### config.mk
export PLATFORM = asap7
export DESIGN_NAME = truth_table_sweep
export DESIGN_NICKNAME = d
export VERILOG_FILES = /design/src/rtl/truth_table_sweep.sv
export SDC_FILE = /design/constraint.sdc
export NUM_CORES = 1
export LEC_CHECK = 0
export BUFFER_PORTS_ARGS = -buffer_cell BUFx2_ASAP7_75t_R
export CORE_MARGIN = 3
export CORE_UTILIZATION = 35
export CORNER = TC
export DETAILED_ROUTE_END_ITERATION = 10
export HOLD_SLACK_MARGIN = 5.0
export MAX_ROUTING_LAYER = M5
export PLACE_DENSITY = 0.55
export SLEW_MARGIN = 20
export SYNTH_ARGS = -nofsm -noshare
export SYNTH_HDL_FRONTEND = slang
export SYNTH_SLANG_ARGS = --single-unit
### constraint.sdc
# times in ps, capacitances in fF
create_clock -name clk -period 280 [get_ports clk]
set_input_delay 42 -clock clk [delete_from_list [all_inputs] [get_ports clk]]
set_output_delay 42 -clock clk [all_outputs]
set_load 2 [all_outputs]
### src/rtl/truth_table_sweep.sv
// rtl/truth_table_sweep.sv - sequential truth-table sweep over all 2^N minterms
// Emits one (m, vars, s) record per stream transfer and reports the count of true minterms.
module truth_table_sweep #(
  parameter int N = 2
) (
  input  logic             clk,
  input  logic             reset,
  input  logic             start,
  input  logic [2**N-1:0]  func,
  input  logic             invert,
  output logic             out_valid,
  input  logic             out_ready,
  output logic [N-1:0]     m,
  output logic [N-1:0]     vars,
  output logic             s,
  output logic             busy,
  output logic             done,
  output logic [N:0]       ones
);

  localparam logic [N-1:0] LAST_M = '1;

  typedef enum logic [1:0] {
    IDLE  = 2'd0,
    SWEEP = 2'd1,
    DONE  = 2'd2
  } state_t;

  state_t          r_state;
  state_t          w_next;
  logic [2**N-1:0] r_func;
  logic            r_inv;
  logic [N-1:0]    r_m;
  logic [N:0]      r_ones;
  logic            w_s;
  logic            w_xfer;
  logic            w_last;

  // s is decoded only from latched state, so it never sees func or out_ready directly
  assign w_s    = r_func[r_m] ^ r_inv;
  assign w_xfer = (r_state == SWEEP) && out_ready;
  assign w_last = (r_m == LAST_M);

  always_ff @(posedge clk or posedge reset) begin
    if (reset) begin
      r_state <= IDLE;
      r_func  <= '0;
      r_inv   <= 1'b0;
      r_m     <= '0;
      r_ones  <= '0;
    end else begin
      r_state <= w_next;
      if (r_state == IDLE && start) begin
        r_func <= func;
        r_inv  <= invert;
        r_m    <= '0;
        r_ones <= '0;
      end else if (w_xfer) begin
        r_ones <= r_ones + (N+1)'(w_s);
        if (!w_last) begin
          r_m <= r_m + N'(1);
        end
      end
    end
  end

  always_comb begin
    w_next    = r_state;
    out_valid = 1'b0;
    busy      = 1'b0;
    done      = 1'b0;
    case (r_state)
      IDLE: begin
        if (start) begin
          w_next = SWEEP;
        end
      end
      SWEEP: begin
        out_valid = 1'b1;
        busy      = 1'b1;
        if (w_xfer && w_last) begin
          w_next = DONE;
        end
      end
      DONE: begin
        busy   = 1'b1;
        done   = 1'b1;
        w_next = IDLE;
      end
      default: begin
        w_next = IDLE;
      end
    endcase
  end

  assign m    = r_m;
  assign vars = r_m;
  assign s    = w_s;
  assign ones = r_ones;

endmodule

==> impl_results.md, run 1 <==
* Status: complete, but fails checks
* Failing checks: setup timing
* CTS root buf: BUFx2
* CTS clk-pin slew, worst paths at 24 ps
* Pwr per Cell Area at 25600 nW/um2
* Min Tclk post-route at 284 ps
* Final Hold Viols at 0
* Mapped Area at 10.4 um2
* Highest net fanout along the worst path at 5
* Clock Skews at 2.40 ps
* Max Slew Vio Count at 0
* Mean area per synthesized cell at 0.147 um2
* IO Pins at 20
* Site Rows at 19
* Routed wire per std cell at 1.54 um
* Routed Antenna Nets at 0
* Gr usage total at 0.0288
* Yosys Warn Count at 1
* Max_cap viols at 0
* Area growth from synthesis to layout at 32.8%
* TritonCTS Buffers at 3
* PnR worst setup slack at -3.71 ps
* R2R depth at 7
* Post-Synthesis Cells at 71
* Core area at 27.7 um2
* H-tree depth at 1
* WP data arrival at 242 ps
* Clock latency on the worst-skew pair at 42 ps
* Vias in the first global route at 747
* Worst rel slew slack at 0.687
* Input/output buffers at 19
* Sink Count at 12
* DP HPWL at 182 um
* N_diodes at 0
* Synth unique cells at 27
* Reg2reg start: m[1]
* Number of detailed-route iterations in the first pass at 2
* Pin count of the biggest net entering global routing at 13
* Critical path class: flop to output port
* Seq/Total Area, Yosys at 0.436
* First-pass GRT wire length at 367 um
* Worst vdd ir at 8.40 mV
* Synthesized flop and latch total at 12
* Initial Util at 0.377
* Share of post-route cells with drive strength above 1 at 0.467
* Routed Wire Length at 224 um
* WHS at 18.6 ps
* Period utilization at 1.01
* R2r setup slk at 0.7 ps
* Die X-Extent at 11.5 um
* Core Util, Final at 0.501
* Endpoint type of the worst setup path: output port
* DR vias/cell at 4.97
* GP Congestion at 0.479
* RSZ-0062 raised after global routing: true
* # setup viols final at 1
* Die Y at 11.5 um
* Nets@finish at 117
* DR iter-0 viols at 12
* Max Clk Rate at 3520 MHz
* Total gr overflow at 0
* Pre-CTS WS at 11.8 ps
* Slew @ Worst Pin at 100 ps
* DRC Markers at 0
* CTS tree: built
* CP startpoint kind: flop
* M3 routed WL at 108 um
* Top Layer Used: M5
* M4 wire length at 27 um
* Leak at 9.27 nW
* Routed via count at 721
* M2 Wirelength at 73 um
* CP required at 238 ps
* Worst flop-to-flop path endpoint: ones[1]
* Final setup TNS at -3.71 ps
* Die area at 131 um2
* Min-delay worst type: input pin to asynchronous set/reset pin
* CTS Buffer Depth at 2
-- stage by stage --
step           power [mW]  area, um2  cells
5_1_grt             0.372       13.9    145
3_5_place_dp        0.301       13.2    138
3_3_place_gp        0.300       13.2    138
2_1_floorplan       0.264       10.9     82
4_1_cts             0.356       13.8    144
6_report            0.354       13.9    145
-- critical path, stage by stage, from the launching register on --
cell,delay (ps)
DFFASRHQNx1,83
AND2x2,32
AO21x1,25
XNOR2x1,25
AOI21x1,14
BUFx3,20
-- worst max-delay path by stage --
| stage | from | end | slack (ps) | cells past startpoint |
|---|---|---|---|---|
| final | m[1] | s | -4 | 5 |
| after global routing | m[1] | s | -12 | 5 |
| after CTS | m[1] | s | -7 | 5 |
| after detailed placement | m[1] | ones[1] | 12 | 6 |
| after global placement | m[1] | ones[1] | 14 | 6 |
| after floorplan | m[1] | ones[1] | 19 | 7 |
-- cells in the mapped netlist (all sizes together) --
library cell  instances  share of area
DFFASRHQN            12           0.44
INV                  10          0.047
OA21                  6          0.059
BUF                   5          0.060
NAND2                 5          0.047
OR3                   5          0.042
AND2                  4          0.034
NOR2                  4          0.034
AO21                  3          0.027
XNOR2                 3          0.049
AOI211                2          0.034
AOI21                 2          0.022
OAI21                 2          0.022
OR2                   2          0.017
AND3                  1         0.0084
AND4                  1         0.0098
AO211                 1          0.022
NAND3                 1          0.015
OA211                 1          0.011
TIEHI                 1         0.0042
-- cell families after synthesis --
family / share of synthesized area
and+or+nand+nor: 0.207
AOI/OAI and AO/OA: 0.197
buffers and inverters: 0.108
DFF: 0.436
xor gates and xnor gates: 0.0489
other: 0.00419
-- metal layers --
layer  GRT usage  up-vias
M1             -      282
M2        0.0358      390
M7             -        -
M4        0.0187       17
M3        0.0436       32
M6             -        0
M5        0.0108        0
-- sequential cells by signal, summed over array words and instances (netlist names) --
signal and count:
m 2, r_func 4, r_inv 1, ones 3
r_state 2
-- layout by cell type, fill, tap and decap left out --
cell type / instances
AND2x2: 4
AOI21x1: 2
AO211x2: 1
AO21x1: 2
AO21x2: 1
NAND2x2: 1
OA21x2: 6
INVx2: 2
NAND3x1: 1
OR3x1: 5
NAND2x1: 4
DFFASRHQNx1: 12
AND4x1: 1
XNOR2x2: 1
BUFx6f: 1
INVx3: 1
INVx1: 7
OR2x2: 2
OA211x2: 1
OAI21x1: 2
BUFx2: 21
AOI211x1: 2
BUFx3: 7
TIEHIx1: 12
NOR2x1: 4
BUFx8: 1
XNOR2x1: 2
AND3x1: 1
-- report_power, final --
part	total, mW	internal (mW)	switching, mW
logic	0.213	0.109	0.104
registers	0.101	0.0810	0.0198
clock network	0.0406	0.0229	0.0177
total	0.354	0.213	0.141
-- final cells by class --
| cell class | instances | area (um2) |
|---|---|---|
| clock buffer | 4 | 0.394 |
| fill | 174 | 13.8 |
| inverter | 10 | 0.496 |
| multi-input combinational | 43 | 4.72 |
| sequential | 12 | 4.55 |
| tap | 38 | 1.11 |
| tie | 12 | 0.525 |
| timing repair buffer | 26 | 2.07 |
-- what timing repair did --
action	4_1_cts	5_1_grt
pin swaps	6	1
resized for setup	1	0
setup endpoints to repair	1	3
setup buffers	2	1
hold buffers	0	0
Note: power is estimated with default switching activity, not from simulation.
==> inputs of run 2 (changes only) <==
--- a/config.mk
+++ b/config.mk
@@ -7,3 +7,2 @@
 export LEC_CHECK = 0
-export BUFFER_PORTS_ARGS = -buffer_cell BUFx2_ASAP7_75t_R
 export CORE_MARGIN = 3
@@ -12,5 +11,6 @@
 export DETAILED_ROUTE_END_ITERATION = 10
+export DONT_BUFFER_PORTS = 1
 export HOLD_SLACK_MARGIN = 5.0
 export MAX_ROUTING_LAYER = M5
-export PLACE_DENSITY = 0.55
+export PLACE_DENSITY = 0.48
 export SLEW_MARGIN = 20
==> constraint.sdc (replaced) <==
# times in ps, capacitances in fF
create_clock -name clk -period 280 [get_ports clk]
set_input_delay 28 -clock clk [delete_from_list [all_inputs] [get_ports clk]]
set_output_delay 28 -clock clk [all_outputs]
set_load 2 [all_outputs]
==> run 2 against run 1 <==
  * Final cell count decreased by 6.9%
  * Hold slack got worse by 14 ps
  * Combinational power decreased by 17%
  * Clock-buffer cell count unchanged
  * Utilization decreased by 2.9 points
  * Maximum frequency increased by 7.8%
  * Total power decreased by 10%
  * Highest routed layer unchanged
  * Via count decreased by 6.8%
  * The run now ends clean
  * Global-route usage decreased by 0.26 points
  * Register-to-register slack improved by 16 ps
==> impl_results.md, run 2 (synthesis gave the netlist of run 1 again) <==
* DR vias/cell at 4.98 (+0.11%)
* Max Slew Vio Count at 0 (unchanged)
* Die X-Extent at 11.5 um (unchanged)
* CP required at 306 ps (+68 ps)
* Leak at 8.17 nW (-12%)
* R2r setup slk at 17 ps (+16 ps)
* Clock Skews at 2.91 ps (+0.504 ps)
* N_diodes at 0 (unchanged)
* Clock latency on the worst-skew pair at 42 ps (about the same)
* CP startpoint: m[1]
* Setup bufs post-CTS at 0 (-2)
* Min-delay worst type: input pin to asynchronous set/reset pin
* Gr usage total at 0.0262 (-0.00259)
* # setup viols final at 0 (-1)
* Nets@finish at 107 (-8.5%)
* Vias in the first global route at 649 (-13%)
* Worst rel slew slack at 0.683 (-0.00364)
* Endpoint type of the worst setup path: flop
* Sink Count at 12 (unchanged)
* WHS at 4.40 ps (-14.2 ps)
* Worst Setup EP: ones[1]
* DRC Markers at 0 (unchanged)
* Routed via count at 672 (-6.8%)
* Register name with the most flops: r_func
* Hold-fix buffers, CTS at 7 (+7)
* Min Tclk post-route at 263 ps (-20.5 ps)
* DR iter-0 viols at 18 (+6)
* Final total power at 0.318 mW (-10%)
* Max Clk Rate at 3800 MHz (+7.8%)
* Pin count of the biggest net entering global routing at 13 (unchanged)
* Period utilization at 0.940 (-0.0734)
* Die area at 131 um2 (unchanged)
* Max_cap viols at 0 (unchanged)
* WP data arrival at 290 ps (+48 ps)
* Max reg flops at 4 (unchanged)
* Status: finished clean
* Slew @ Worst Pin at 101 ps (+1.16 ps)
* Crit path cell chain: AND2x2, AO21x1, XNOR2x1, AO211x2, OR3x1, AOI21x1
* Placed inst area at 11.9 um2 (-9.6%)
* Initial Util at 0.377 (unchanged)
* Routed Antenna Nets at 0 (unchanged)
* Reg2reg start: m[1]
* Worst vdd ir at 7.85 mV (-6.5%)
* First-pass GRT wire length at 326 um (-11%)
* Area growth from synthesis to layout at 25.0%
* Core area at 27.7 um2 (unchanged)
* TritonCTS Buffers at 3 (unchanged)
* CTS tree: built
* Commonest non-fill, non-tap cell in the layout: BUFx2
* CTS clk-pin slew, worst paths at 24 ps (about the same)
* Slowest stage cell, crit path: DFFASRHQNx1
* Pwr per Cell Area at 24400 nW/um2 (-4.5%)
* IO Pins at 20 (unchanged)
* CTS root buf: BUFx2
* Input/output buffers at 0 (-19)
* PnR worst setup slack at 16.8 ps (+20.5 ps)
* Worst flop-to-flop path endpoint: ones[1]
* CP max stage delay at 84 ps (about the same)
* Critical path class: flop to flop
* Most frequent cells in the layout: BUFx2, DFFASRHQNx1, TIEHIx1, INVx1
* GP Congestion at 0.483 (+0.79%)
* Routed wire per std cell at 1.63 um (+5.5%)
* Number of detailed-route iterations in the first pass at 2 (unchanged)
* Cts repair resizes at 0 (-1)
* Pre-CTS WS at 12.2 ps (+0.425 ps)
* Share of post-route cells with drive strength above 1 at 0.412 (-0.0549)
* DP HPWL at 178 um (-2.4%)
* Final setup TNS at 0 ps (+3.71 ps)
* Site Rows at 19 (unchanged)
* Highest net fanout along the worst path at 5 (unchanged)
* RSZ-0062 raised after global routing: false
* Fin area at 13.0 um2 (-5.9%)
* R2R depth at 6 (-1)
* Total gr overflow at 0 (unchanged)
* CTS Buffer Depth at 2 (unchanged)
* CP startpoint kind: flop
* H-tree depth at 1 (unchanged)
* Die Y at 11.5 um (unchanged)
* Routed Wire Length at 220 um (-1.8%)
* Final Hold Viols at 0 (unchanged)
==> run 2: cell count changes in the layout (fill, tap and decap cells not counted) <==
| cell | delta |
|---|---|
| BUFx2 | -8 |
| BUFx3 | -1 |
| BUFx6f | -1 |
==> run 2: how the worst min path moves through the flow <==
stage | from | end | slack (ps) | depth (start not counted)
after global placement | reset | r_func[0] | 38 | 1
after floorplan | reset | m[0] | 32 | 1
after detailed placement | reset | r_func[0] | 39 | 1
after global routing | reset | ones[0] | 6 | 2
final | reset | r_func[0] | 4 | 2
after CTS | func[2] | r_func[2] | 5 | 2
==> run 2: power breakdown <==
group | total [mW] | internal (mW) | leakage (nW) | switching [mW]
clock | 0.0406 | 0.0229 | 0.443 | 0.0178
sequential | 0.100 | 0.0810 | 2.09 | 0.0195
combinational | 0.177 | 0.0820 | 5.64 | 0.0952
==> run 2: cell type report <==
class	count	area (um2)
flip-flops and latches	12	4.55
well taps	38	1.11
fillers	165	14.7
inverters	10	0.496
clock buffers	4	0.394
tie cells	12	0.525
multi-input cells	43	4.72
repair buffers	16	1.25
==> run 2: through the flow <==
step            util  instances
2_1_floorplan      -         82
6_report       0.471        135
3_3_place_gp   0.431        121
3_5_place_dp   0.431        121
4_1_cts        0.463        132
5_1_grt        0.471        135
==> run 2: critical path, delay by kind of cell, from the launching register on <==
kind	cells	cell delay, ps
flops	1	84
xor+xnor	1	28
simple gates	2	65
compound gates	3	69
==> run 2: metal layers <==
layer | track usage | vias up | wire (um)
M5 | 0.00990 | 0 | 13
M7 | - | - | 0
M3 | 0.0331 | 36 | 92
M4 | 0.0196 | 12 | 29
M1 | - | 262 | -
M2 | 0.0379 | 362 | 85
M6 | - | 0 | 0
==> inputs of run 3 (changes only) <==
- CORE_UTILIZATION: 35 -> 50
- HOLD_SLACK_MARGIN: 5.0 -> unset
- PLACE_DENSITY: 0.48 -> 0.65
==> run 3 against run 2 <==
  * Clock-buffer cell count did not move
  * Sequential share of layout area up 1.5 points
  * Critical path depth stayed put
  * Via count down 2.8%
  * Final cell count fell by 8.1%
  * Combinational power hardly changed
  * Maximum frequency shrank 0.35%
  * Routed wire length shrank 7.3%
  * Highest routed layer unchanged
==> impl_results.md, run 3 (synthesis gave the netlist of run 1 again) <==
* WP data arrival at 290 ps (about the same)
* H-tree depth at 1 (unchanged)
* Register name with the most flops: r_func
* Routed via count at 653 (-2.8%)
* Area growth from synthesis to layout at 19.8%
* GP Congestion at 0.502 (+4.0%)
* # setup viols final at 0 (unchanged)
* CP required at 306 ps (about the same)
* Clock Skews at 2.62 ps (-0.289 ps)
* Min-delay worst type: input pin to asynchronous set/reset pin
* N_diodes at 0 (unchanged)
* Input/output buffers at 0 (unchanged)
* M3 routed WL at 82 um (-11%)
* Most frequent cells in the layout: DFFASRHQNx1, TIEHIx1, BUFx2, INVx1
* Max_cap viols at 0 (unchanged)
* Max reg flops at 4 (unchanged)
* Final Hold Viols at 0 (unchanged)
* M4 wire length at 34 um (+17%)
* CTS tree: built
* Leak at 7.82 nW (-4.3%)
* Final setup TNS at 0 ps (unchanged)
* Period utilization at 0.943 (+0.00331)
* CTS root buf: BUFx2
* Critical path class: flop to flop
* Site Rows at 16 (-3)
* Initial Util at 0.533 (+0.156)
* TritonCTS Buffers at 3 (unchanged)
* DR iter-0 viols at 15 (-3)
* Number of detailed-route iterations in the first pass at 4 (+2)
* Core area at 19.6 um2 (-29%)
* Pin count of the biggest net entering global routing at 13 (unchanged)
* DP HPWL at 166 um (-6.6%)
* Highest net fanout along the worst path at 5 (unchanged)
* Endpoint type of the worst setup path: flop
* Routed wire per std cell at 1.65 um (+0.95%)
* Total gr overflow at 0 (unchanged)
* Die area at 112 um2 (-15%)
* First-pass GRT wire length at 315 um (-3.4%)
* Share of post-route cells with drive strength above 1 at 0.380 (-0.0319)
* Final total power at 0.314 mW (-1.2%)
* M2 Wirelength at 68 um (-20%)
* CTS clk-pin slew, worst paths at 23 ps (about the same)
* Max Slew Vio Count at 0 (unchanged)
* RSZ-0062 raised after global routing: false
* Routed Wire Length at 204 um (-7.3%)
* Slew @ Worst Pin at 99.7 ps (-1.64 ps)
* Min Tclk post-route at 264 ps (+0.925 ps)
* DR vias/cell at 5.27 (+5.8%)
* Routed Antenna Nets at 0 (unchanged)
* Pwr per Cell Area at 25100 nW/um2 (+3.0%)
* Die Y at 10.6 um (-7.8%)
* CP startpoint kind: flop
* Nets@finish at 102 (-4.7%)
* Gr usage total at 0.0306 (+0.00444)
* Max Clk Rate at 3790 MHz (-0.35%)
* Sink Count at 12 (unchanged)
* DRC Markers at 0 (unchanged)
* Status: finished clean
* IO Pins at 20 (unchanged)
* Worst rel slew slack at 0.688 (+0.00513)
* Vias in the first global route at 630 (-2.9%)
* CTS Buffer Depth at 2 (unchanged)
* Worst vdd ir at 6.82 mV (-13%)
* Clock latency on the worst-skew pair at 42 ps (about the same)
* Die X-Extent at 10.6 um (-7.8%)
[run 3: changes by cell type in the layout (fill, tap and decap cells not counted)]
cell,before,now
BUFx2,13,8
[run 3: final timing paths]
kind	start	endpoint	slack, ps	depth (start not counted)
max	m[1]	ones[1]	16	6
min	reset	r_func[2]	4	2
max reg2reg	m[1]	ones[1]	16	6
min reg2reg	r_func[0]	r_func[0]	69	2
max in group asynchronous	reset	r_state[1]	252	2
min in group clk	func[3]	r_func[3]	5	2
[run 3: repair_timing]
| action | in CTS | in global routing |
|---|---|---|
| setup buffers | 0 | 0 |
| hold buffers | 5 | 0 |
| hold endpoints to repair | 16 | 0 |
| resized for setup | 0 | 0 |
[run 3: final cells by class]
| class | instances | area, um2 |
|---|---|---|
| tie cells | 12 | 0.525 |
| fillers | 99 | 7.09 |
| inverters | 10 | 0.496 |
| clock buffers | 4 | 0.394 |
| flip-flops and latches | 12 | 4.55 |
| repair buffers | 11 | 0.889 |
| well taps | 32 | 0.933 |
| multi-input cells | 43 | 4.72 |
[run 3: routing by layer]
metal,up-vias,part of all wire,GRT usage
M1,253,-,-
M2,350,0.33,0.0401
M3,35,0.40,0.0378
M4,15,0.17,0.0238
M5,0,0.093,0.0167
M6,0,0,-
M7,-,0,-
[run 3: critical path, stage by stage, from the launching register on]
cell         delay, ps
DFFASRHQNx1         84
AND2x2              32
AO21x1              25
XNOR2x1             28
AO211x2             32
OR3x1               33
AOI21x1             12
[run 3: through the flow]
| step | hold slack, ps | utilization | cells | setup WS [ps] | instance area (um2) |
|---|---|---|---|---|---|
| after floorplan | 31.6 | - | 82 | 19.4 | 10.9 |
| after global placement | 37.0 | 0.600 | 115 | 14.4 | 11.8 |
| after detailed placement | 37.4 | 0.600 | 115 | 12.1 | 11.8 |
| after CTS | 4.45 | 0.638 | 124 | 15.1 | 12.5 |
| after global routing | 1.45 | 0.638 | 124 | 8.21 | 12.5 |
| final | 4.29 | 0.638 | 124 | 15.9 | 12.5 |
[run 3: power by group]
group	switching [mW]	leakage, nW	internal (mW)
Sequential	0.0196	2.09	0.0810
Clock	0.0174	0.443	0.0228
Combinational	0.0941	5.29	0.0794
